--- config.mk ---
export PLATFORM = asap7
export DESIGN_NAME = sync_fifo_flat
export DESIGN_NICKNAME = d
export VERILOG_FILES = /design/src/rtl/sync_fifo_if.sv /design/src/rtl/sync_fifo.sv /design/src/flat_wrapper.sv
export SDC_FILE = /design/constraint.sdc
export NUM_CORES = 1
export LEC_CHECK = 0
export ABC_AREA = 0
export BUFFER_PORTS_ARGS = -buffer_cell BUFx2_ASAP7_75t_R
export CORE_UTILIZATION = 40
export CORNER = WC
export DETAILED_ROUTE_END_ITERATION = 8
export GPL_TIMING_DRIVEN = 0
export PLACE_DENSITY = 0.62
export SYNTH_ARGS = -nofsm -noshare
export SYNTH_HDL_FRONTEND = slang
export SYNTH_SLANG_ARGS = --single-unit
--- constraint.sdc ---
# times in ps, capacitances in fF
create_clock -name clk -period 739 [get_ports clk]
set_input_delay 110.85 -clock clk [delete_from_list [all_inputs] [get_ports clk]]
set_output_delay 110.85 -clock clk [all_outputs]
set_load 10 [all_outputs]
--- src/rtl/sync_fifo_if.sv ---
// Handshake/data bundle for sync_fifo: producer/consumer side is the master,
// the FIFO itself is the slave.
interface sync_fifo_if #(
  parameter int DATA_WIDTH = 16,
  parameter int ADDR_WIDTH = 3
);
  logic [DATA_WIDTH-1:0] din;
  logic                  wr_en;
  logic                  rd_en;
  logic [DATA_WIDTH-1:0] dout;
  logic                  full;
  logic                  empty;
  logic [ADDR_WIDTH:0]   data_count;
  logic                  overflow;
  logic                  underflow;

  modport master (
    output din, wr_en, rd_en,
    input  dout, full, empty, data_count, overflow, underflow
  );

  modport slave (
    input  din, wr_en, rd_en,
    output dout, full, empty, data_count, overflow, underflow
  );
endinterface

--- src/rtl/sync_fifo.sv ---
// Single-clock FIFO with registered read data, occupancy count and
// one-cycle overflow/underflow pulses. No fall-through when empty.
module sync_fifo #(
  parameter int DATA_WIDTH = 16,
  parameter int ADDR_WIDTH = 3
) (
  input logic       clk,
  input logic       rst,
  sync_fifo_if.slave bus
);
  localparam int DEPTH = 2**ADDR_WIDTH;

  logic [DATA_WIDTH-1:0] mem_q [DEPTH];
  logic [ADDR_WIDTH-1:0] wr_ptr_q, wr_ptr_d;
  logic [ADDR_WIDTH-1:0] rd_ptr_q, rd_ptr_d;
  logic [ADDR_WIDTH:0]   count_q, count_d;
  logic [DATA_WIDTH-1:0] dout_q, dout_d;
  logic                  full_q, full_d;
  logic                  empty_q, empty_d;
  logic                  ovf_q, ovf_d;
  logic                  udf_q, udf_d;
  logic                  wr_acc, rd_acc;

  // A write at full is still taken when a read frees a slot on the same edge.
  always_comb begin
    wr_acc   = bus.wr_en && (!full_q || bus.rd_en);
    rd_acc   = bus.rd_en && !empty_q;
    wr_ptr_d = wr_ptr_q;
    rd_ptr_d = rd_ptr_q;
    count_d  = count_q;
    dout_d   = dout_q;
    if (wr_acc) wr_ptr_d = wr_ptr_q + ADDR_WIDTH'(1);
    if (rd_acc) begin
      rd_ptr_d = rd_ptr_q + ADDR_WIDTH'(1);
      dout_d   = mem_q[rd_ptr_q];
    end
    case ({wr_acc, rd_acc})
      2'b10:   count_d = count_q + (ADDR_WIDTH+1)'(1);
      2'b01:   count_d = count_q - (ADDR_WIDTH+1)'(1);
      default: count_d = count_q;
    endcase
    full_d  = (count_d == (ADDR_WIDTH+1)'(DEPTH));
    empty_d = (count_d == '0);
    ovf_d   = bus.wr_en && full_q && !bus.rd_en;
    udf_d   = bus.rd_en && empty_q;
  end

  always_ff @(posedge clk or posedge rst) begin
    if (rst) begin
      wr_ptr_q <= '0;
      rd_ptr_q <= '0;
      count_q  <= '0;
      dout_q   <= '0;
      full_q   <= 1'b0;
      empty_q  <= 1'b1;
      ovf_q    <= 1'b0;
      udf_q    <= 1'b0;
    end else begin
      wr_ptr_q <= wr_ptr_d;
      rd_ptr_q <= rd_ptr_d;
      count_q  <= count_d;
      dout_q   <= dout_d;
      full_q   <= full_d;
      empty_q  <= empty_d;
      ovf_q    <= ovf_d;
      udf_q    <= udf_d;
    end
  end

  // Storage is not reset; stale words are unreachable once pointers clear.
  always_ff @(posedge clk) begin
    if (!rst && wr_acc) mem_q[wr_ptr_q] <= bus.din;
  end

  assign bus.dout       = dout_q;
  assign bus.full       = full_q;
  assign bus.empty      = empty_q;
  assign bus.data_count = count_q;
  assign bus.overflow   = ovf_q;
  assign bus.underflow  = udf_q;
endmodule

--- src/flat_wrapper.sv ---
// flat-port wrapper written by rule: the top's interface ports become plain ports
module sync_fifo_flat 
#(
  parameter int DATA_WIDTH = 16,
  parameter int ADDR_WIDTH = 3
)
  (clk, rst, bus_din, bus_wr_en, bus_rd_en, bus_dout, bus_full, bus_empty, bus_data_count, bus_overflow, bus_underflow);
  sync_fifo_if #(.DATA_WIDTH(DATA_WIDTH), .ADDR_WIDTH(ADDR_WIDTH)) bus_i ();
  input logic clk;
  input logic rst;
  input wire logic [$bits(bus_i.din)-1:0] bus_din;
  input wire logic [$bits(bus_i.wr_en)-1:0] bus_wr_en;
  input wire logic [$bits(bus_i.rd_en)-1:0] bus_rd_en;
  output wire logic [$bits(bus_i.dout)-1:0] bus_dout;
  output wire logic [$bits(bus_i.full)-1:0] bus_full;
  output wire logic [$bits(bus_i.empty)-1:0] bus_empty;
  output wire logic [$bits(bus_i.data_count)-1:0] bus_data_count;
  output wire logic [$bits(bus_i.overflow)-1:0] bus_overflow;
  output wire logic [$bits(bus_i.underflow)-1:0] bus_underflow;
  assign bus_i.din = bus_din;
  assign bus_i.wr_en = bus_wr_en;
  assign bus_i.rd_en = bus_rd_en;
  assign bus_dout = bus_i.dout;
  assign bus_full = bus_i.full;
  assign bus_empty = bus_i.empty;
  assign bus_data_count = bus_i.data_count;
  assign bus_overflow = bus_i.overflow;
  assign bus_underflow = bus_i.underflow;
  sync_fifo #(.DATA_WIDTH(DATA_WIDTH), .ADDR_WIDTH(ADDR_WIDTH)) u_core (.clk(clk), .rst(rst), .bus(bus_i));
endmodule
After elaboration in Yosys (flattened, before gate mapping) --
Memories as Yosys holds them, arrays and structs flattened. A register that Yosys moved wholly into a read port is not among the register bits. Cells that the tools add are included.
Word-level totals: register bits 14, bits in writable memories 128, input port bits 20, output and inout bits 24, logic and storage cells 30, memories 1
Memory list:
- u_core.mem_q | depth 8, bits a word 16, rd ports 1, clocked after Yosys merged registers in 1, write ports 1, line sync_fifo.sv:13 | logic [DATA_WIDTH-1:0] mem_q [DEPTH];
Operators by class: $add $sub $neg 4, equality and inequality tests 3, mux-type cells 3, reductions and logical operators 12
Operators with widths (count):
- one-hot mux 4 bit (2 select lines) | 1
- adder 3 x 1 -> 3 bit (second input constant) | 2
- logical AND 1 bit | 6
- adder 4 x 1 -> 4 bit (second input constant) | 1
- equality test 4 bit (second input constant) | 1
- zero test 1 bit | 4
- zero test 4 bit | 1
- subtractor 4 x 1 -> 4 bit (second input constant) | 1
- equality test 2 x 1 -> 1 bit (second input constant) | 1
- equality test 2 bit (second input constant) | 1
- two-way mux 1 bit | 2
- logical OR 1 bit | 1

Longest topological paths before layout --
Gate-level depths: netlist (run 1).
word-level depth 6, gate-level depth with buffers 9, depth with buffers taken out 7

Worst setup path after synthesis (run 1) --
OpenSTA, ideal clock, no wires.
kind reg-to-reg, start point register u_core.empty_q (netlist: u_core.bus.empty), end point register u_core.empty_q (netlist: u_core.bus.empty), library setup time 35.4 ps, arrival 457.5 ps, data required time 703.6 ps, path slack 246.1 ps, stages on the path, launching flop included 10, path buffers 2, clock period less this slack 492.9 ps, path through DFFASRHQNx1 NAND2x1 BUFx2 BUFx2 OR2x2 FAx1 NOR2x1 OAI21x1 OAI21x1 AND3x1
On the way: word-level cells in the longest chain between the ends 5, elaborated cells between the ends (all ways) 6, classes of those cells eq/ne (2); mux (1); reduce/logical (3)
Ends and longest elaborated chain:
- from (decl) | line sync_fifo.sv:19 | logic empty_q, empty_d;
- from (signal assigned) | line sync_fifo.sv:64 | empty_q <= empty_d;
- zero test 1 bit * | line sync_fifo.sv:27 | rd_acc = bus.rd_en && !empty_q;
- logical AND 1 bit * | line sync_fifo.sv:27
- equality test 2 x 1 -> 1 bit or equality test 2 bit (tied branches) | line sync_fifo.sv:37 | case ({wr_acc, rd_acc})
- one-hot mux 4 bit (2 select lines) * | line sync_fifo.sv:37
- zero test 4 bit * | line sync_fifo.sv:43 | empty_d = (count_d == '0);
- via u_core.empty_d | line sync_fifo.sv:19
The timed path passes the listed nets; every way through them passes the cells marked *. A chain may end at the register's enable or synchronous reset.

Worst setup path in the final report (run 1) --
Ends and elaborated chain as after synthesis.

==> summary.txt, run 1 <==
Outcome
  • Status: finished, final reports clean

Drt
  • Via count: 6632
  • First-pass detailed-route iteration total: 3
  • Wire length per cell: 2.15 um
  • DR DRC count: 0
  • 1st-iter DRT viols: 121
  • Drt via density: 6.89
  • Final WL: 2070 um
  • Final ANT Viol Nets: 0

Clock tree
  • CTS Buffer Depth: 2
  • Setup Fix Bufs, Post-CTS: 0
  • CTS Hold Bufs: 0
  • CTS tree: done
  • Number of gates resized after CTS: 0
  • Worst skew pair latency: 125 ps
  • Max H-tree Level: 4
  • Root buf cell: BUFx4
  • Clock Sinks: 158
  • TritonCTS Buffers: 17
  • Clock-pin slew on the worst setup and hold paths: 25 ps

STA
  • Final Skew: 8.17 ps
  • Fin Setup TNS: 0 ps
  • Final Max Tran Viols: 0
  • Tmin final: 553 ps
  • Fin Hold WS: 6.36 ps
  • Fmax: 1.81 GHz
  • Tightest Pin Transition: 125 ps
  • Crit share post-route: 0.749
  • RSZ-0062 raised after global routing: no
  • Slew HR: 0.608
  • Final Hold Vio Count: 0
  • Final setup viols: 0

Final layout
  • NumNets Final: 853
  • Post-route cell area: 117 sq um
  • Fraction of layout cells with a size suffix above 1: 0.399
  • P&R area growth vs syn: 12.3%
  • Final Util: 0.456
  • Final cell count without fillers: 963
  • Fillers: 1348
  • ANT cells: 0

Power
  • Power share of the clock group: 0.153
  • Max VDD drop: 3.33 mV
  • NetSw: 0.384 mW
  • Sw frac: 0.352
  • Leak: 1260 nW
  • PwrDens: 9330 nW/um^2
  • Internal: 0.705 mW
  • Logic pwr share: 0.435
  • Reg power frac: 0.412

Yosys
  • Main synth FF type: DFFHQNx1
  • Main area contributors after synthesis: DFFHQNx1, OA21x2, NAND2x1
  • Synth warn: 1
  • Distinct cells, synth: 27
  • Register bit count reported by yosys: 158
  • Mapped Cells: 741
  • Sequential fraction of the synthesis area: 0.468
  • Post-synth top area share: 0.359
  • Netlist Area Pre-Place: 104 sq um
  • Syn Area/Cell: 0.140 sq um
  • Largest area contributor in the netlist: DFFHQNx1
  • FFs w/ async S/R, synth: 0.190

Job
  • Max-cap violations: 0

Die
  • Die W: 18.1 um
  • Row Count: 59
  • Die height: 18.1 um
  • Core footprint: 256 sq um
  • I/O pin count: 44
  • Starting density of the core: 0.406
  • Die area: 328 sq um

Global routing
  • Largest net degree at the start of global routing: 21
  • GRT Total Usage: 0.0794
  • First-pass GRT wire length: 3230 um
  • Vias in the first global route: 5909
  • Grt total ovfl: 0

Worst setup path
  • R2R Path Start: u_core.bus.empty
  • Max FO, Critical Path: 10
  • Arrival @ worst endpoint: 652 ps
  • Setup crit end kind: flip-flop
  • Critical Setup Path Class: flip-flop to flip-flop
  • Startpoint types: flip-flop
  • Reg2reg end: u_core.bus.empty
  • FF-to-FF setup slack: 186 ps
  • Req. time, crit path: 838 ps
  • FF-to-FF path depth: 9

Placement
  • DP Cell Count: 931
  • Placed cell area: 112 sq um
  • Count of input and output buffers: 42
  • GP Congestion: 0.560
  • HPWL Detailed: 1560 um

Worst hold path
  • Min-Delay Path Class: input pin to asynchronous set/reset pin
[worst max-delay path by stage]
stage	to	cells past startpoint	from
6_report	u_core.bus.empty	9	u_core.bus.empty
5_1_grt	u_core.bus.empty	9	u_core.bus.empty
4_1_cts	u_core.bus.empty	9	u_core.bus.empty
3_5_place_dp	u_core.bus.empty	10	bus_rd_en
3_3_place_gp	u_core.bus.empty	10	bus_rd_en
2_1_floorplan	u_core.bus.empty	9	u_core.bus.empty
[cells in the final DEF (no fill, tap or decap)]
master	n
AND2x2	38
BUFx4f	6
INVx3	6
DFFHQNx1	128
BUFx2	70
INVx1	64
OR5x1	17
OA21x2	128
OA211x2	32
BUFx10	16
OR3x1	8
OR4x1	1
BUFx12f	1
XNOR2x2	6
AO21x1	19
DFFASRHQNx1	30
OR3x2	3
AND3x1	4
FAx1	1
AND4x1	1
NAND2x1	148
TIEHIx1	30
NOR3x1	1
XOR2x2	2
NOR2x1	20
BUFx4	1
BUFx6f	7
OAI21x1	4
INVx2	1
INVx6	3
INVx5	3
BUFx3	10
AOI211x1	32
OR2x2	4
[layout make-up]
cell class / count / area, sq um / share of cell area
flip-flops and latches: 158 / 48.7 / 0.417
multi-input cells: 469 / 48.1 / 0.412
plain buffers: 48 / 4.33 / 0.0371
clock buffers: 20 / 3.67 / 0.0315
well taps: 118 / 3.44 / 0.0295
repair buffers: 43 / 3.32 / 0.0285
inverters: 65 / 2.86 / 0.0245
tie cells: 30 / 1.31 / 0.0112
clock inverters: 12 / 1.09 / 0.00936
[through the flow]
| stage | total power, mW | setup WS, ps |
|---|---|---|
| after floorplan | 0.862 | 246 |
| after global placement | 0.928 | 165 |
| after detailed placement | 0.931 | 158 |
| after CTS | 1.09 | 187 |
| after global routing | 1.13 | 163 |
| final | 1.09 | 186 |
[synth_stat cells, drive strengths merged, types with 11 or more instances]
cell and number:
AND2 38, AO21 19, AOI211 32, BUF 48
DFFASRHQN 30, DFFHQN 128, INV 65, NAND2 148
NOR2 20, OA21 128, OA211 32, OR3 11
OR5 17
[cell families (layout without fill, tap and decap cells)]
logic type,count (synthesis),after routing,synth area share
AND/OR/NAND/NOR,245,245,0.212
AO/OA/AOI/OAI,215,215,0.236
flip-flops,158,158,0.468
buffers and inverters,113,188,0.0690
XOR/XNOR,8,8,0.0123
adder cells (fa/ha/maj),1,1,0.00196
other,1,30,0.000421
[state kept, by name, summed over array words and instances (netlist names)]
| name | count |
|---|---|
| u_core.rd_ptr_q | 3 |
| u_core.bus.full | 1 |
| u_core.wr_ptr_q | 3 |
| u_core.bus.underflow | 1 |
| u_core.bus.overflow | 1 |
| u_core.bus.empty | 1 |
| u_core.bus.data_count | 4 |
| u_core.bus.dout | 16 |
| u_core.mem_q | 128 |
[worst max-delay path, cell delays in order, from the launching register on]
cell and delay (ps):
DFFASRHQNx1 114, NAND2x1 39, BUFx2 58, BUFx2 63, OR2x2 44, FAx1 89, NOR2x1 32, OAI21x1 25
OAI21x1 18, AND3x1 43
[per-layer routing]
layer | GRT usage | vias up | routed length, um | part of all wire
M5 | 0.0222 | 0 | 51 | 0.025
M2 | 0.204 | 3748 | 963 | 0.47
M3 | 0.145 | 224 | 923 | 0.45
M6 | 0 | 0 | 0 | 0
M4 | 0.0199 | 40 | 131 | 0.063
M7 | 0 | - | 0 | 0
M1 | - | 2620 | - | -
[power by group through the flow]
stage | Combinational [mW] | Clock (mW) | Sequential (mW)
detailed placement | 0.474 | 0 | 0.456
finish | 0.474 | 0.167 | 0.450
global placement | 0.472 | 0 | 0.456
CTS | 0.476 | 0.169 | 0.450
floorplan | 0.412 | 0 | 0.450
global route | 0.499 | 0.176 | 0.456
No activity file was read; power rests on OpenSTA's default activity.
==> run 2, diff against run 1 <==
PLACE_DENSITY = 0.64   (was 0.62)
clock period = 455 ps   (was 739 ps; I/O delays follow)
==> summary.txt, run 2 (synthesis results as in run 1) <==
Outcome
  • Status: finished, final reports clean

Clock tree
  • Worst skew pair latency: 124 ps
  • Clock Sinks: 158
  • CTS Buffer Depth: 2
  • Clock-pin slew on the worst setup and hold paths: 24 ps
  • Max H-tree Level: 4
  • Root buf cell: BUFx4
  • TritonCTS Buffers: 17
  • CTS tree: done

STA
  • Final Skew: 7.46 ps
  • Final Hold Vio Count: 0
  • Tightest Pin Transition: 125 ps
  • Final Max Tran Viols: 0
  • Slew HR: 0.609
  • Crit share post-route: 0.962
  • Fin Hold WS: 11.3 ps
  • RSZ-0062 raised after global routing: no
  • Fmax: 2.29 GHz
  • Tmin final: 438 ps
  • Setup ws final: 17.5 ps
  • Final setup viols: 0

Placement
  • Placed cell area: 112 sq um
  • GP Congestion: 0.555
  • HPWL Detailed: 1530 um
  • Pre-CTS WS: -45.0 ps
  • Count of input and output buffers: 42

Drt
  • Final WL: 2060 um
  • Drt via density: 6.82
  • DR DRC count: 0
  • Via count: 6738
  • Final ANT Viol Nets: 0
  • Wire length per cell: 2.09 um
  • First-pass detailed-route iteration total: 4
  • 1st-iter DRT viols: 88

Final layout
  • NumNets Final: 878
  • ANT cells: 0
  • Reg with most FFs: u_core.mem_q
  • Fillers: 1335
  • Most frequent cells in the layout: NAND2x1, OA21x2, DFFHQNx1, BUFx2, INVx1
  • Fraction of layout cells with a size suffix above 1: 0.416
  • Final Util: 0.466
  • P&R area growth vs syn: 14.9%
  • Largest register FFs: 128
  • Post-route cell area: 119 sq um
  • Commonest non-fill, non-tap cell in the layout: NAND2x1

Worst setup path
  • Setup crit end kind: flip-flop
  • CP most frequent cell: BUFx2
  • Arrival @ worst endpoint: 552 ps
  • CP max stage delay: 83 ps
  • Critical Setup Path Class: flip-flop to flip-flop
  • FF-to-FF path depth: 6
  • Req. time, crit path: 569 ps
  • FF-to-FF setup slack: 17 ps
  • Slowest-stage cell, CP: OR5x1
  • Worst-path cell chain: BUFx2 -> BUFx3 -> BUFx2 -> AOI211x1 -> OR5x1 -> OA21x2
  • Startpoint types: flip-flop
  • Max FO, Critical Path: 10

Power
  • Logic pwr share: 0.430
  • Reg power frac: 0.402
  • Sw frac: 0.344
  • Total power: 1.81 mW
  • PwrDens: 15200 nW/um^2
  • Leak: 1310 nW
  • Internal: 1.19 mW
  • Power share of the clock group: 0.167
  • NetSw: 0.623 mW
  • Max VDD drop: 5.77 mV

Worst hold path
  • Min-Delay Path Class: input pin to flip-flop
  • Hold path cells: 3

Job
  • Max-cap violations: 0

Die
  • Die height: 18.1 um
  • Die W: 18.1 um
  • Row Count: 59
  • Die area: 328 sq um
  • I/O pin count: 44
  • Starting density of the core: 0.406
  • Core footprint: 256 sq um

Global routing
  • Largest net degree at the start of global routing: 21
  • First-pass GRT wire length: 3160 um
  • GRT Total Usage: 0.0780
  • Grt total ovfl: 0
  • Vias in the first global route: 5984
==> run 2: cell types whose count changed in the layout (fill, tap and decap cells not counted), moves of 2 or more <==
cell,previous run,this run
BUFx3,10,13
BUFx4f,6,4
BUFx2,70,92
BUFx24,0,2
==> run 2: per-layer routing <==
layer,GRT usage,up-vias,routed length (um)
M1,-,2670,-
M2,0.201,3751,924
M3,0.145,266,943
M4,0.0160,51,145
M5,0.0225,0,47
M6,0,0,0
M7,0,-,0
==> run 2: worst paths after layout <==
path / end / start
max: u_core.bus.dout[3] / u_core.rd_ptr_q[0]
min in group asynchronous: u_core.wr_ptr_q[0] / rst
max in group asynchronous: u_core.bus.empty / rst
max reg2reg: u_core.bus.dout[3] / u_core.rd_ptr_q[0]
min: u_core.bus.underflow / bus_rd_en
min reg2reg: u_core.mem_q[3][5] / u_core.mem_q[3][5]
==> run 2: through the flow <==
stage	instances	TNS, ps
after floorplan	770	-21.2
after global placement	930	-122
after detailed placement	931	-125
after CTS	987	0
after global routing	988	0
final	988	0
==> run 2: power by group through the flow <==
stage,combinational [mW],sequential [mW],clock [mW]
floorplan,0.670,0.731,0
global placement,0.766,0.741,0
detailed placement,0.769,0.741,0
CTS,0.781,0.730,0.307
global route,0.819,0.740,0.317
finish,0.780,0.729,0.304
==> run 2: timing repair <==
item,in CTS,in global routing
hold endpoints to repair,129,5
hold buffers,21,1
setup endpoints to repair,3,13
resized for setup,1,3
setup buffers,4,0
pin swaps,2,1
==> run 2: area by class of cell <==
class,instances,area [sq um],area share
flip-flops and latches,158,48.7,0.408
clock inverters,10,0.889,0.00744
repair buffers,69,5.22,0.0437
clock buffers,22,4.59,0.0384
multi-input cells,469,48.1,0.402
plain buffers,47,4.37,0.0366
inverters,65,2.86,0.0239
well taps,118,3.44,0.0288
tie cells,30,1.31,0.0110
==> run 2: critical path, delay by kind of cell (launching register included) <==
| family | cells | cell delay [ps] |
|---|---|---|
| simple gates | 1 | 83 |
| flops | 1 | 81 |
| compound gates | 2 | 71 |
| buf+inv | 3 | 186 |
